===== config.mk =====
export PLATFORM = ihp-sg13g2
export DESIGN_NAME = arm_fetch_flat
export DESIGN_NICKNAME = d
export VERILOG_FILES = /design/src/rtl/arm_fetch_if.sv /design/src/rtl/arm_fetch.sv /design/src/flat_wrapper.sv
export SDC_FILE = /design/constraint.sdc
export NUM_CORES = 1
export LEC_CHECK = 0
export ABC_AREA = 0
export BUFFER_PORTS_ARGS = -buffer_cell sg13g2_buf_4
export CORE_UTILIZATION = 59
export CTS_BUF_LIST = sg13g2_buf_4 sg13g2_buf_8
export CTS_CLUSTER_DIAMETER = 30
export DETAILED_ROUTE_END_ITERATION = 6
export PLACE_DENSITY = 0.89
export SETUP_SLACK_MARGIN = 0.02
export SKIP_LAST_GASP = 1
export SYNTH_ARGS = -nofsm -noshare
export SYNTH_HDL_FRONTEND = slang
export SYNTH_SLANG_ARGS = --single-unit

===== constraint.sdc =====
create_clock -name clk -period 6.8 [get_ports clk]
set_input_delay 0 -clock clk [delete_from_list [all_inputs] [get_ports clk]]
set_output_delay 0 -clock clk [all_outputs]
set_load 0.1 [all_outputs]

===== src/rtl/arm_fetch_if.sv =====
// Fetch-stage signal bundle: instruction-memory request/ack channel,
// instruction valid/ready channel to the core, and redirect/halt control.
// The master modport is the fetch stage; the slave modport is its environment.
interface arm_fetch_if;
    // Instruction memory channel
    logic        imem_req;
    logic [29:0] imem_addr;
    logic        imem_ack;
    logic [31:0] imem_rdata;
    // Core-facing instruction channel
    logic        inst_valid;
    logic [31:0] inst;
    logic [29:0] inst_pc;
    logic        inst_ready;
    // Control from the core
    logic        redirect;
    logic [29:0] redirect_addr;
    logic        halt;
    logic        halted;

    modport master (
        output imem_req, imem_addr, inst_valid, inst, inst_pc, halted,
        input  imem_ack, imem_rdata, inst_ready, redirect, redirect_addr, halt
    );

    modport slave (
        input  imem_req, imem_addr, inst_valid, inst, inst_pc, halted,
        output imem_ack, imem_rdata, inst_ready, redirect, redirect_addr, halt
    );
endinterface


===== src/rtl/arm_fetch.sv =====
// Instruction fetch stage. Owns the word-address fetch PC, issues requests to
// instruction memory, buffers returned words (tagged with their PC) in a small
// FIFO and presents the head to the core. Redirect flushes and restarts fetch
// from a new address; halt stops fetching once any outstanding request lands.
module arm_fetch #(
    parameter int          DEPTH    = 4,
    parameter logic [29:0] RESET_PC = 30'h0
) (
    input  logic         clk,
    input  logic         rst,
    arm_fetch_if.master  bus
);
    localparam int          AW   = $clog2(DEPTH);
    localparam logic [AW:0] FULL = (AW+1)'(DEPTH);

    typedef enum logic [1:0] {
        ST_RUN,
        ST_HALT_PEND,
        ST_HALTED
    } state_t;

    state_t        state_reg, state_next;
    logic [AW-1:0] rd_ptr_reg, rd_ptr_next;
    logic [AW-1:0] wr_ptr_reg, wr_ptr_next;
    logic [AW:0]   count_reg, count_next;
    logic [29:0]   fetch_pc_reg, fetch_pc_next;
    logic          req_reg, req_next;
    logic          halted_reg, halted_next;
    logic          push;
    logic          pop;

    // FIFO storage: instruction word plus the PC it was fetched from
    logic [31:0]   data_mem [DEPTH];
    logic [29:0]   pc_mem   [DEPTH];

    // Next-state logic: redirect overrides everything, otherwise the FIFO
    // bookkeeping and the run/halt sequencing are evaluated together
    always_comb begin
        state_next    = state_reg;
        rd_ptr_next   = rd_ptr_reg;
        wr_ptr_next   = wr_ptr_reg;
        count_next    = count_reg;
        fetch_pc_next = fetch_pc_reg;
        req_next      = req_reg;
        push          = 1'b0;
        pop           = (count_reg != '0) && bus.inst_ready;

        if (bus.redirect) begin
            // Data arriving this cycle belongs to the wrong path: drop it
            state_next    = ST_RUN;
            rd_ptr_next   = '0;
            wr_ptr_next   = '0;
            count_next    = '0;
            fetch_pc_next = bus.redirect_addr;
            req_next      = 1'b1;
        end else begin
            push = req_reg && bus.imem_ack;

            if (push) begin
                wr_ptr_next   = wr_ptr_reg + AW'(1);
                fetch_pc_next = fetch_pc_reg + 30'd1;
            end
            if (pop) begin
                rd_ptr_next = rd_ptr_reg + AW'(1);
            end
            if (push && !pop) begin
                count_next = count_reg + (AW+1)'(1);
            end else if (pop && !push) begin
                count_next = count_reg - (AW+1)'(1);
            end

            case (state_reg)
                ST_RUN: begin
                    if (bus.halt) begin
                        if (req_reg && !bus.imem_ack) begin
                            // A request is on the bus; it must complete first
                            state_next = ST_HALT_PEND;
                            req_next   = 1'b1;
                        end else begin
                            state_next = ST_HALTED;
                            req_next   = 1'b0;
                        end
                    end else begin
                        req_next = (count_next < FULL);
                    end
                end
                ST_HALT_PEND: begin
                    if (bus.imem_ack) begin
                        state_next = ST_HALTED;
                        req_next   = 1'b0;
                    end else begin
                        req_next = 1'b1;
                    end
                end
                default: begin
                    req_next = 1'b0;
                end
            endcase
        end

        halted_next = (state_next == ST_HALTED);
    end

    // Control and pointer registers
    always_ff @(posedge clk or posedge rst) begin
        if (rst) begin
            state_reg    <= ST_RUN;
            rd_ptr_reg   <= '0;
            wr_ptr_reg   <= '0;
            count_reg    <= '0;
            fetch_pc_reg <= RESET_PC;
            req_reg      <= 1'b0;
            halted_reg   <= 1'b0;
        end else begin
            state_reg    <= state_next;
            rd_ptr_reg   <= rd_ptr_next;
            wr_ptr_reg   <= wr_ptr_next;
            count_reg    <= count_next;
            fetch_pc_reg <= fetch_pc_next;
            req_reg      <= req_next;
            halted_reg   <= halted_next;
        end
    end

    // FIFO write port; entries clear on reset so the head reads as zero
    always_ff @(posedge clk or posedge rst) begin
        if (rst) begin
            for (int i = 0; i < DEPTH; i++) begin
                data_mem[i] <= '0;
                pc_mem[i]   <= '0;
            end
        end else if (push) begin
            data_mem[wr_ptr_reg] <= bus.imem_rdata;
            pc_mem[wr_ptr_reg]   <= fetch_pc_reg;
        end
    end

    // The request address is the fetch PC itself, so it cannot drift from it
    assign bus.imem_req   = req_reg;
    assign bus.imem_addr  = fetch_pc_reg;
    assign bus.inst_valid = (count_reg != '0);
    assign bus.inst       = data_mem[rd_ptr_reg];
    assign bus.inst_pc    = pc_mem[rd_ptr_reg];
    assign bus.halted     = halted_reg;

endmodule


===== src/flat_wrapper.sv =====
// flat-port wrapper written by rule: the top's interface ports become plain ports
module arm_fetch_flat 
#(
    parameter int          DEPTH    = 4,
    parameter logic [29:0] RESET_PC = 30'h0
)
  (clk, rst, bus_imem_req, bus_imem_addr, bus_inst_valid, bus_inst, bus_inst_pc, bus_halted, bus_imem_ack, bus_imem_rdata, bus_inst_ready, bus_redirect, bus_redirect_addr, bus_halt);
  arm_fetch_if bus_i ();
  input  logic clk;
  input  logic rst;
  output wire logic [$bits(bus_i.imem_req)-1:0] bus_imem_req;
  output wire logic [$bits(bus_i.imem_addr)-1:0] bus_imem_addr;
  output wire logic [$bits(bus_i.inst_valid)-1:0] bus_inst_valid;
  output wire logic [$bits(bus_i.inst)-1:0] bus_inst;
  output wire logic [$bits(bus_i.inst_pc)-1:0] bus_inst_pc;
  output wire logic [$bits(bus_i.halted)-1:0] bus_halted;
  input wire logic [$bits(bus_i.imem_ack)-1:0] bus_imem_ack;
  input wire logic [$bits(bus_i.imem_rdata)-1:0] bus_imem_rdata;
  input wire logic [$bits(bus_i.inst_ready)-1:0] bus_inst_ready;
  input wire logic [$bits(bus_i.redirect)-1:0] bus_redirect;
  input wire logic [$bits(bus_i.redirect_addr)-1:0] bus_redirect_addr;
  input wire logic [$bits(bus_i.halt)-1:0] bus_halt;
  assign bus_imem_req = bus_i.imem_req;
  assign bus_imem_addr = bus_i.imem_addr;
  assign bus_inst_valid = bus_i.inst_valid;
  assign bus_inst = bus_i.inst;
  assign bus_inst_pc = bus_i.inst_pc;
  assign bus_halted = bus_i.halted;
  assign bus_i.imem_ack = bus_imem_ack;
  assign bus_i.imem_rdata = bus_imem_rdata;
  assign bus_i.inst_ready = bus_inst_ready;
  assign bus_i.redirect = bus_redirect;
  assign bus_i.redirect_addr = bus_redirect_addr;
  assign bus_i.halt = bus_halt;
  arm_fetch #(.DEPTH(DEPTH), .RESET_PC(RESET_PC)) u_core (.clk(clk), .rst(rst), .bus(bus_i));
endmodule

==> results.rst, run 1 <==
.. list-table::
   :header-rows: 1

   * - Metric
     - Value
   * - Max Fclk
     - 0.445 GHz
   * - Core area
     - 40900 µm²
   * - Setup repair after global routing missed its margin
     - false
   * - Pleak
     - 939 nW
   * - TritonCTS clock tree
     - built
   * - Final setup slack of the worst path
     - 4.55 ns
   * - Pint
     - 4.82 mW
   * - Clk buf depth
     - 3
   * - Number of instances in the synthesized netlist
     - 944
   * - Delay of the slowest cell on the worst path
     - 0.69 ns
   * - Clock insertion delay at the later pin of the skew report
     - 0.33 ns
   * - Number of global-route vias before repair
     - 9835
   * - Area after DPL
     - 26800 µm²
   * - Final WL
     - 49100 µm
   * - Post-route clock skew
     - 0.00803 ns
   * - Antenna violations before repair
     - 0
   * - Count of H-tree levels built during CTS
     - 4
   * - CP most frequent cell
     - sg13g2_buf_1
   * - Max-cap check violation count
     - 0
   * - Critical path cell sequence
     - nand2_1 -> nor4_1 -> buf_1 -> buf_1 -> buf_1 -> mux2_1
   * - Routed length on Metal4
     - 955 µm
   * - Max Fanout on Critical Path
     - 8
   * - Post-layout net count
     - 1380
   * - Length of routed wiring on Metal2
     - 27400 µm
   * - Final GP Congestion
     - 0.539
   * - Final worst path period need
     - 2.25 ns
   * - Slew at the pin with the worst max-slew slack
     - 0.858 ns
   * - Top Layer Used
     - Metal4
   * - Width of the die
     - 239 µm
   * - Share of total power consumed by net switching
     - 28.3%
   * - Vias post-DR
     - 9266
   * - Tap Cells
     - 0
   * - Post-route cell area
     - 30700 µm²
   * - Largest net degree at the start of global routing
     - 17
   * - Post-route setup TNS
     - 0 ns
   * - Final hold vios
     - 0
   * - Wire per inst
     - 35.9 µm
   * - Remaining DRCs
     - 0
   * - Post-route antenna net violation count
     - 0
   * - Power share of the sequential group
     - 46.5%
   * - Die footprint
     - 57300 µm²
   * - Number of distinct library cell variants in the gate-level netlist after synthesis
     - 34
   * - Iter 0 DRT Violations
     - 638
   * - Detailed Routing Iterations Pass 1
     - 4
   * - Synthesized area per cell
     - 26.1 µm²
   * - Final HPWL from detailed placement
     - 33500 µm
   * - Critical path start-end classification
     - reg -> reg
   * - Worst Setup Start Kind
     - flip-flop
   * - Mapped Area
     - 24700 µm²
   * - Number of buffers created by CTS
     - 91
   * - Endpoint class of the critical path
     - flip-flop
   * - Share of the yosys chip area belonging to registers
     - 57.4%
   * - Global Route Usage Sum
     - 11.2%
   * - Yosys warning count
     - 1
   * - Data arrival time at the worst-slack endpoint
     - 2.45 ns
   * - CTS clk-pin slew, worst paths
     - 0.03 ns
   * - Clock share of power
     - 26.3%
   * - Max-slew violations
     - 0
   * - Setup Slack @ Placement
     - 4.70 ns
   * - # fillers
     - 1439
   * - Cell row count
     - 53
   * - Power per cell area
     - 219 nW/µm²
   * - Cell with the biggest individual delay on the critical path
     - sg13g2_nor4_1
   * - VDD IR max
     - 2910 µV
   * - Final setup vio count
     - 0
   * - Worst min-delay path class
     - in -> async
   * - Post-synth net total
     - 1012
   * - Pins over their fanout limit
     - 1
   * - Wire length of the first global-routing pass
     - 75400 µm
   * - Routed wl Metal3
     - 20800 µm
   * - Family with the most delay on the worst path
     - buffers and inverters
   * - Root Driver
     - sg13g2_buf_8
   * - WHS
     - 0.0711 ns
   * - Share of post-route cells with drive strength above 1
     - 22.3%
   * - Number of flip-flops in the largest register
     - 128
   * - Part of the total power dissipated in combinational logic
     - 27.3%
   * - Bufs and invs on worst path
     - 3
   * - Post-detailed-route via-to-cell ratio
     - 6.78
   * - Highest-count cells in the layout ignoring fill and taps
     - sg13g2_dfrbpq_1, sg13g2_mux2_1, sg13g2_buf_4, sg13g2_buf_1, sg13g2_buf_8
   * - Die boundary height
     - 239 µm
   * - Quantity of I/O buffers inserted on ports
     - 162
   * - Area growth from synthesis to layout
     - 24.5%
   * - Run status
     - finished with violations
   * - GRT overflow
     - 0
   * - Final worst path period share
     - 33.0%
   * - Diode count
     - 0
   * - # clock sinks
     - 289
   * - Initial standard-cell utilization of the core
     - 60.3%
   * - Violations in the final reports
     - max-fanout violations
   * - Number of register bits inferred by synthesis
     - 289
   * - Top reg by flops
     - u_core.data_mem
   * - Number of top-level design ports
     - 163
   * - Req. time, crit path
     - 7.00 ns
   * - Net switching power
     - 1.90 mW
   * - Worst max-slew margin expressed relative to the limit
     - 65.8%
   * - Most common cell after layout, fill and taps aside
     - sg13g2_dfrbpq_1
## logic make-up after synthesis
logic type             Yosys count  share of synthesized area (%)
AO/OA/AOI/OAI                   58                           2.29
XOR/XNOR                        15                          0.883
multiplexers                   310                           27.9
buffers and inverters          113                           5.37
AND/OR/NAND/NOR                159                           6.17
flip-flops                     289                           57.4
## power groups by stage
stage               sequential (mW)  clock [mW]  combinational [mW]
finish                         3.13        1.77                1.83
floorplan                      3.16           0                1.36
global placement               3.12           0                1.77
global route                   3.16        1.85                1.90
detailed placement             3.14           0                1.79
CTS                            3.12        1.76                1.83
## synth_stat cells
master           instances  area, µm²
sg13g2_nor4_2            3       65.3
sg13g2_inv_1            18       98.0
sg13g2_and4_1            2       29.0
sg13g2_mux2_2            4       79.8
sg13g2_nor4_1            9       98.0
sg13g2_nand2_1          29        210
sg13g2_nor2b_1          16        145
sg13g2_o21ai_1          35        318
sg13g2_xnor2_1          10        145
sg13g2_xor2_1            5       72.6
sg13g2_nor2_1           15        109
sg13g2_or4_2             3       49.0
sg13g2_nand3_1          37        336
sg13g2_or2_1             5       45.4
sg13g2_a22oi_1           8       86.8
sg13g2_nand3b_1          2       25.4
sg13g2_buf_4             9        131
sg13g2_buf_2            37        336
sg13g2_mux2_1          244       4430
sg13g2_a21o_1            2       25.4
sg13g2_or4_1             6       87.1
sg13g2_a221oi_1          3       43.5
sg13g2_nand4_1          12        131
sg13g2_and2_1            2       18.1
sg13g2_mux4_1           62       2360
sg13g2_nor3_1           14        127
sg13g2_dfrbpq_1        289      14200
sg13g2_a21oi_1          10       90.7
sg13g2_or3_1             2       25.4
sg13g2_buf_1            31        225
sg13g2_buf_8            13        307
sg13g2_buf_16            5        227
sg13g2_nand2_2           1       10.9
sg13g2_nand2b_1          1       9.07
## worst register-to-register path: stages, from the launching register on
cell and delay [ns]:
sg13g2_dfrbpq_1 0.19, sg13g2_nand2_1 0.14, sg13g2_nor4_1 0.69, sg13g2_buf_1 0.34
sg13g2_buf_1 0.25, sg13g2_buf_1 0.30, sg13g2_mux2_1 0.23
## stage by stage
step	power, mW	std cells	utilization, %
after detailed placement	4.93	1152	65.6
after floorplan	4.52	944	-
after CTS	6.72	1367	75.1
after global routing	6.92	1367	75.1
after global placement	4.89	1152	65.6
final	6.73	1367	75.1
## per-layer routing
metal / GRT usage, % / vias to the layer above
Metal3: 16.6 / 170
Metal5: 0 / -
Metal2: 29.6 / 4537
Metal1: - / 4559
Metal4: 0.198 / 0
## final timing paths
| kind | cells past startpoint | to | slack, ns | startpoint |
|---|---|---|---|---|
| worst max-delay path | 6 | u_core.data_mem[37] | 4.55 | u_core.bus.imem_req |
| worst min register to register | 1 | u_core.pc_mem[59] | 0.31 | u_core.pc_mem[59] |
| worst max register to register | 6 | u_core.data_mem[37] | 4.55 | u_core.bus.imem_req |
| max in group asynchronous | 7 | u_core.pc_mem[102] | 5.42 | rst |
| min in group clk | 4 | u_core.wr_ptr_reg[1] | 0.11 | bus_imem_ack |
| worst min-delay path | 2 | u_core.data_mem[82] | 0.07 | rst |
## timing repair
action	in CTS	in global routing
gates resized for setup	0	0
hold buffers	67	0
endpoints found under the hold margin	167	0
setup buffers	0	0
## cell type report
class	instances	area (µm²)	share of cell area, %
Sequential cell	289	14200	46.1
Multi-Input combinational cell	542	9170	29.9
Timing Repair Buffer	370	4470	14.6
Clock buffer	106	2500	8.15
Clock inverter	42	298	0.969
Inverter	18	98.0	0.319
Power figures use the tool's default switching activity.
==> inputs of run 2 (changes only) <==
CORE_UTILIZATION = 54   (was 59)
PLACE_DENSITY = 0.86   (was 0.89)
clock period = 2.05 ns   (was 6.8 ns; I/O delays follow)
==> run 2 against run 1 <==
- the run still ends with max-fanout violations unresolved
- fmax up 41%
- die area rose by 7.9%
- total power grew to 3.3 times the previous value
- combinational power increased to 3.3 times the previous value
- clock skew grew 0.0040 ns
- via count is 0.56% lower
- non-clock buffer count grew 22
- design area up 0.63%
- critical path type unchanged
- highest routed layer is now Metal5
==> results.rst, run 2 (synthesis results as in run 1) <==
.. list-table::
   :header-rows: 1

   * - Metric
     - Value
   * - R2r setup slk
     - 0.46 ns (was 4.55 ns)
   * - Area growth from synthesis to layout
     - 25.3% (was 24.5%)
   * - Max-cap check violation count
     - 0 (unchanged)
   * - Core area
     - 45100 µm² (was 40900 µm²)
   * - Clk buf depth
     - 3 (unchanged)
   * - Post-layout net count
     - 1398 (was 1380)
   * - Diode count
     - 0 (unchanged)
   * - Data arrival time at the worst-slack endpoint
     - 1.79 ns (was 2.45 ns)
   * - # clock sinks
     - 289 (unchanged)
   * - Number of top-level design ports
     - 163 (unchanged)
   * - Highest-count cells in the layout ignoring fill and taps
     - sg13g2_dfrbpq_1, sg13g2_mux2_1, sg13g2_buf_4, sg13g2_buf_1, sg13g2_buf_8 (unchanged)
   * - Post-cts gate resize count
     - 0 (unchanged)
   * - Clock insertion delay at the later pin of the skew report
     - 0.33 ns (about the same)
   * - Pins over their fanout limit
     - 1 (unchanged)
   * - GRT overflow
     - 0 (unchanged)
   * - TritonCTS clock tree
     - built (unchanged)
   * - Max Fanout on Critical Path
     - 8 (unchanged)
   * - Post-route antenna net violation count
     - 0 (unchanged)
   * - Count of H-tree levels built during CTS
     - 4 (unchanged)
   * - Antenna violations before repair
     - 0 (unchanged)
   * - Endpoint class of the critical path
     - flip-flop (unchanged)
   * - Pleak
     - 1200 nW (was 939 nW)
   * - Most common cell after layout, fill and taps aside
     - sg13g2_dfrbpq_1 (unchanged)
   * - VDD IR max
     - 5420 µV (was 2910 µV)
   * - Largest net degree at the start of global routing
     - 17 (unchanged)
   * - Count of hold buffers inserted by post-cts repair
     - 65 (was 67)
   * - Final worst path period need
     - 1.59 ns (was 2.25 ns)
   * - Final hold vios
     - 0 (unchanged)
   * - Die footprint
     - 61800 µm² (was 57300 µm²)
   * - Wire length of the first global-routing pass
     - 74900 µm (was 75400 µm)
   * - Max-slew violations
     - 0 (unchanged)
   * - Final setup vio count
     - 0 (unchanged)
   * - Worst min-delay path class
     - in -> async (unchanged)
   * - Vias post-DR
     - 9214 (was 9266)
   * - Post-route clock skew
     - 0.0121 ns (was 0.00803 ns)
   * - CTS clk-pin slew, worst paths
     - 0.03 ns (about the same)
   * - Die boundary height
     - 249 µm (was 239 µm)
   * - Area after DPL
     - 27000 µm² (was 26800 µm²)
   * - Final worst path period share
     - 77.6% (was 33.0%)
   * - Remaining DRCs
     - 0 (unchanged)
   * - Detailed Routing Iterations Pass 1
     - 4 (unchanged)
   * - Setup fix buffers added after clock tree synthesis
     - 0 (unchanged)
   * - Width of the die
     - 249 µm (was 239 µm)
   * - Number of flip-flops in the largest register
     - 128 (unchanged)
   * - # fillers
     - 1756 (was 1439)
   * - Final GP Congestion
     - 0.534 (was 0.539)
   * - Number of buffers created by CTS
     - 87 (was 91)
   * - Post-route setup TNS
     - 0 ns (unchanged)
   * - Power per cell area
     - 722 nW/µm² (was 219 nW/µm²)
   * - Cell row count
     - 56 (was 53)
   * - Req. time, crit path
     - 2.25 ns (was 7.00 ns)
   * - Final HPWL from detailed placement
     - 34400 µm (was 33500 µm)
   * - Post-detailed-route via-to-cell ratio
     - 6.63 (was 6.78)
   * - Root Driver
     - sg13g2_buf_8 (unchanged)
   * - Number of global-route vias before repair
     - 9830 (was 9835)
   * - Worst max-slew margin expressed relative to the limit
     - 83.7% (was 65.8%)
   * - Post-route cell area
     - 30900 µm² (was 30700 µm²)
   * - Critical path start-end classification
     - reg -> reg (unchanged)
   * - Iter 0 DRT Violations
     - 529 (was 638)
   * - Wire per inst
     - 35.1 µm (was 35.9 µm)
   * - Run status
     - finished with violations (unchanged)
   * - Max Fclk
     - 0.629 GHz (was 0.445 GHz)
   * - Violations in the final reports
     - max-fanout violations (unchanged)
   * - Setup repair after global routing missed its margin
     - false (unchanged)
   * - Worst Setup Start Kind
     - flip-flop (unchanged)
   * - Initial standard-cell utilization of the core
     - 54.6% (was 60.3%)
   * - Final WL
     - 48700 µm (was 49100 µm)
   * - Slew at the pin with the worst max-slew slack
     - 0.409 ns (was 0.858 ns)
   * - Share of post-route cells with drive strength above 1
     - 23.3% (was 22.3%)
   * - Tap Cells
     - 0 (unchanged)
   * - Top reg by flops
     - u_core.data_mem (unchanged)
   * - Global Route Usage Sum
     - 10.4% (was 11.2%)
   * - Quantity of I/O buffers inserted on ports
     - 162 (unchanged)
-- run 2: cell types whose count changed in the layout (fill, tap and decap cells not counted), sizes merged --
cell         previous run  this run
dlygate4sd3            67        65
inv                    60        61
buf                   409       432
-- run 2: routing by layer --
layer	wire length, µm	global-route usage, %	share of wire, %
Metal2	26800	27.3	55
Metal3	20400	15.4	42
Metal4	1510	0.169	3.1
Metal5	3	0	0.0062
-- run 2: stage by stage --
step	utilization, %	setup slack [ns]	total power [mW]	instances	hold slack [ns]
floorplan	-	0.464	14.9	944	0.0994
CTS	68.5	0.423	22.3	1389	0.0159
detailed placement	59.9	0.542	16.4	1176	0.171
global route	68.5	0.341	22.9	1389	0.0325
global placement	59.9	0.561	16.2	1176	0.165
finish	68.5	0.460	22.3	1389	0.0470
-- run 2: final timing paths --
| path | startpoint | end | cells after the start |
|---|---|---|---|
| setup / recovery | u_core.bus.imem_addr[1] | u_core.bus.imem_addr[14] | 6 |
| hold / removal | rst | u_core.pc_mem[7] | 3 |
| setup reg to reg | u_core.bus.imem_addr[1] | u_core.bus.imem_addr[14] | 6 |
| hold reg to reg | u_core.pc_mem[53] | u_core.pc_mem[53] | 1 |
| max in group asynchronous | rst | u_core.data_mem[114] | 6 |
| min in group clk | bus_redirect | u_core.pc_mem[22] | 4 |
-- run 2: cell type report --
type                    count  area [µm²]  area share [%]
inverters                  18         103           0.335
flip-flops and latches    289       14200            45.8
clock inverters            43         332            1.08
multi-input cells         542        9170            29.7
repair buffers            392        4640            15.0
clock buffers             105        2480            8.02
-- run 2: worst max-delay path, cell delays in order (launching register included) --
cell             delay [ns]
sg13g2_dfrbpq_1        0.27
sg13g2_nand4_1         0.36
sg13g2_buf_1           0.16
sg13g2_nor4_1          0.23
sg13g2_buf_1           0.24
sg13g2_nand4_1         0.15
sg13g2_nand3_1         0.07
-- run 2: power breakdown --
part           total [mW]  switching [mW]  internal, mW
sequential           10.4           0.638          9.72
clock                5.87            2.01          3.86
combinational        6.08            3.66          2.42
total                22.3            6.31          16.0
==> inputs of run 3 (changes only) <==
clock period = 1.4 ns   (was 2.05 ns; I/O delays follow)
==> run 3 against run 2 <==
- the flow still finishes with violations (max-fanout violations)
- design area grew 1.7%
- utilization grew 1.2 points
- via count grew 1.6%
- sequential cell count is the same
- sequential share of layout area shrank 0.60 points
- critical endpoint is now u_core.bus.imem_addr[27]
- largest cell class unchanged
==> results.rst, run 3 (synthesis results as in run 1) <==
.. list-table::
   :header-rows: 1

   * - Metric
     - Value
   * - TritonCTS clock tree
     - built (unchanged)
   * - Max Fanout on Critical Path
     - 7 (was 8)
   * - GRT overflow
     - 0 (unchanged)
   * - Cell row count
     - 56 (unchanged)
   * - Worst hold path depth
     - 3
   * - Req. time, crit path
     - 1.59 ns (was 2.25 ns)
   * - Total power
     - 32.4 mW (was 22.3 mW)
   * - Number of flip-flops in the largest register
     - 128 (unchanged)
   * - Hold Path Origin
     - bus_redirect
   * - Most common cell after layout, fill and taps aside
     - sg13g2_dfrbpq_1 (unchanged)
   * - Number of global-route vias before repair
     - 10000 (was 9830)
   * - Final hold vios
     - 0 (unchanged)
   * - Clock insertion delay at the later pin of the skew report
     - 0.34 ns (was 0.33 ns)
   * - Delay of the slowest cell on the worst path
     - 0.24 ns (was 0.36 ns)
   * - Width of the die
     - 249 µm (unchanged)
   * - R2R Path Start
     - u_core.bus.imem_req (was u_core.bus.imem_addr[1])
   * - Routed length on Metal4
     - 1500 µm (was 1510 µm)
   * - Iter 0 DRT Violations
     - 494 (was 529)
   * - Die boundary height
     - 249 µm (unchanged)
   * - Critical path start-end classification
     - reg -> reg (unchanged)
   * - Tap Cells
     - 0 (unchanged)
   * - Diode count
     - 0 (unchanged)
   * - Number of buffers created by CTS
     - 86 (was 87)
   * - Clock share of power
     - 25.3% (was 26.3%)
   * - Area of all sequential standard cells
     - 14200 µm² (about the same)
   * - Bufs and invs on worst path
     - 2 (unchanged)
   * - Cell count along the critical path
     - 6 (unchanged)
   * - Family with the most delay on the worst path
     - simple AND/OR/NAND/NOR gates (unchanged)
   * - Setup repair after global routing missed its margin
     - false (unchanged)
   * - Max Fclk
     - 0.749 GHz (was 0.629 GHz)
   * - Count of H-tree levels built during CTS
     - 4 (unchanged)
   * - Top reg by flops
     - u_core.data_mem (unchanged)
   * - Endpoint class of the critical path
     - flip-flop (unchanged)
   * - Final HPWL from detailed placement
     - 34000 µm (was 34400 µm)
   * - Pint
     - 23.3 mW (was 16.0 mW)
   * - Power share of the sequential group
     - 46.8% (was 46.4%)
   * - Part of the total power dissipated in combinational logic
     - 28.0% (was 27.3%)
   * - Area growth from synthesis to layout
     - 27.4% (was 25.3%)
   * - Largest net degree at the start of global routing
     - 17 (unchanged)
   * - Clk buf depth
     - 3 (unchanged)
   * - Number of top-level design ports
     - 163 (unchanged)
   * - Pleak
     - 1180 nW (was 1200 nW)
   * - Initial standard-cell utilization of the core
     - 54.6% (unchanged)
   * - Destination of the worst hold path
     - u_core.rd_ptr_reg[0]
   * - Post-Layout Cell Count
     - 1401 (was 1389)
   * - Post-layout net count
     - 1415 (was 1398)
   * - Final GP Congestion
     - 0.544 (was 0.534)
   * - Final worst path period need
     - 1.33 ns (was 1.59 ns)
   * - R2r setup slk
     - 0.07 ns (was 0.46 ns)
   * - Share of post-route cells with drive strength above 1
     - 27.6% (was 23.3%)
   * - Worst min-delay path class
     - in -> reg (was in -> async)
   * - Power per cell area
     - 1030 nW/µm² (was 722 nW/µm²)
   * - Final setup vio count
     - 0 (unchanged)
   * - Run status
     - finished with violations (unchanged)
   * - Wire length of the first global-routing pass
     - 75800 µm (was 74900 µm)
   * - Combined area of the multi-input logic cells
     - 9210 µm² (was 9170 µm²)
   * - Area after DPL
     - 27600 µm² (was 27000 µm²)
   * - Post-route antenna net violation count
     - 0 (unchanged)
   * - Root Driver
     - sg13g2_buf_8 (unchanged)
   * - Core area
     - 45100 µm² (unchanged)
   * - Post-detailed-route via-to-cell ratio
     - 6.68 (was 6.63)
   * - Pins over their fanout limit
     - 1 (unchanged)
   * - Reg-to-reg endpoint
     - u_core.bus.imem_addr[27] (was u_core.bus.imem_addr[14])
   * - Path depth of the worst reg2reg path
     - 6 (unchanged)
   * - Final worst path period share
     - 95.3% (was 77.6%)
   * - Die footprint
     - 61800 µm² (unchanged)
   * - Length of routed wiring on Metal2
     - 27200 µm (was 26800 µm)
   * - Data arrival time at the worst-slack endpoint
     - 1.52 ns (was 1.79 ns)
   * - Global Route Usage Sum
     - 10.5% (was 10.4%)
   * - Detailed Routing Iterations Pass 1
     - 4 (unchanged)
   * - CTS clk-pin slew, worst paths
     - 0.03 ns (about the same)
   * - Max-slew violations
     - 0 (unchanged)
   * - Final WL
     - 49500 µm (was 48700 µm)
   * - Post-route cell area
     - 31400 µm² (was 30900 µm²)
   * - Violations in the final reports
     - max-fanout violations (unchanged)
   * - Critical path cell sequence
     - nand4_1 -> buf_2 -> or4_1 -> buf_1 -> o21ai_1 -> nand3_1 (was nand4_1 -> buf_1 -> nor4_1 -> buf_1 -> nand4_1 -> nand3_1)
   * - Quantity of I/O buffers inserted on ports
     - 162 (unchanged)
   * - Antenna violations before repair
     - 0 (unchanged)
   * - Routed wl Metal3
     - 20600 µm (was 20400 µm)
   * - Remaining DRCs
     - 0 (unchanged)
   * - Net switching power
     - 9.09 mW (was 6.31 mW)
   * - Worst max-slew margin expressed relative to the limit
     - 86.7% (was 83.7%)
   * - VDD IR max
     - 22300 µV (was 5420 µV)
   * - Share of total power consumed by net switching
     - 28.1% (was 28.3%)
   * - Highest-count cells in the layout ignoring fill and taps
     - sg13g2_dfrbpq_1, sg13g2_mux2_1, sg13g2_buf_4, sg13g2_buf_8, sg13g2_buf_1 (was sg13g2_dfrbpq_1, sg13g2_mux2_1, sg13g2_buf_4, sg13g2_buf_1, sg13g2_buf_8)
   * - # clock sinks
     - 289 (unchanged)
   * - Vias post-DR
     - 9362 (was 9214)
   * - Slew at the pin with the worst max-slew slack
     - 0.334 ns (was 0.409 ns)
   * - # fillers
     - 1705 (was 1756)
   * - Post-route clock skew
     - 0.0174 ns (was 0.0121 ns)
   * - Placed cells
     - 1189 (was 1176)
   * - WHS
     - 0.0772 ns (was 0.0470 ns)
   * - Max-cap check violation count
     - 0 (unchanged)
   * - Wire per inst
     - 35.3 µm (was 35.1 µm)
   * - Cell with the biggest individual delay on the critical path
     - sg13g2_dfrbpq_2 (was sg13g2_nand4_1)
   * - Worst Setup Start Kind
     - flip-flop (unchanged)
## run 3: changes by cell type in the layout (fill, tap and decap cells not counted), sizes merged
cell / before / now
buf: 432 / 444
inv: 61 / 59
dlygate4sd3: 65 / 67
## run 3: how the worst max path moves through the flow
| stage | startpoint | to | slack, ns |
|---|---|---|---|
| after CTS | u_core.bus.imem_req | u_core.data_mem[97] | -0.03 |
| after floorplan | u_core.bus.imem_req | u_core.bus.imem_addr[29] | 0.03 |
| after detailed placement | u_core.bus.imem_req | u_core.data_mem[99] | 0.02 |
| after global placement | u_core.bus.imem_req | u_core.data_mem[97] | 0.04 |
| after global routing | u_core.wr_ptr_reg[0] | u_core.pc_mem[7] | 0.02 |
| final | u_core.bus.imem_req | u_core.bus.imem_addr[27] | 0.07 |
## run 3: worst reg2reg max path, delay by kind of cell, from the launching register on
family | cells | stage delay (ns)
AND/OR/NAND/NOR | 3 | 0.51
buffers and inverters | 2 | 0.31
flip-flops | 1 | 0.24
AO/OA/AOI/OAI | 1 | 0.13
## run 3: power by group through the flow
stage | combinational (mW) | clock (mW) | sequential [mW]
detailed placement | 8.88 | 0 | 15.2
CTS | 9.07 | 8.17 | 15.1
finish | 9.06 | 8.19 | 15.2
global placement | 8.78 | 0 | 15.1
global route | 9.43 | 8.58 | 15.3
floorplan | 6.61 | 0 | 15.2
## run 3: per-layer routing
layer	GRT usage (%)	share of wire (%)
Metal2	27.1	55
Metal3	15.8	42
Metal4	0.359	3.0
Metal5	0.0732	0.17
## run 3: per-stage QoR
| step | utilization (%) | setup TNS [ns] | setup WS (ns) |
|---|---|---|---|
| 5_1_grt | 69.6 | 0 | 0.0189 |
| 2_1_floorplan | - | 0 | 0.0288 |
| 6_report | 69.6 | 0 | 0.0652 |
| 3_3_place_gp | 61.1 | 0 | 0.0377 |
| 4_1_cts | 69.4 | -0.331 | -0.0273 |
| 3_5_place_dp | 61.1 | 0 | 0.0194 |
## run 3: final cells by class
type / instances / area share [%]
flip-flops and latches: 289 / 45.2
multi-input cells: 542 / 29.3
repair buffers: 410 / 16.7
clock buffers: 101 / 7.59
clock inverters: 41 / 0.843
inverters: 18 / 0.352
## run 3: what timing repair did
action,in CTS,in global routing
endpoints found under the hold margin,169,0
setup endpoints to repair,92,148
pin swaps,0,2
setup buffers,0,3
gates resized for setup,4,9
hold buffers,67,0
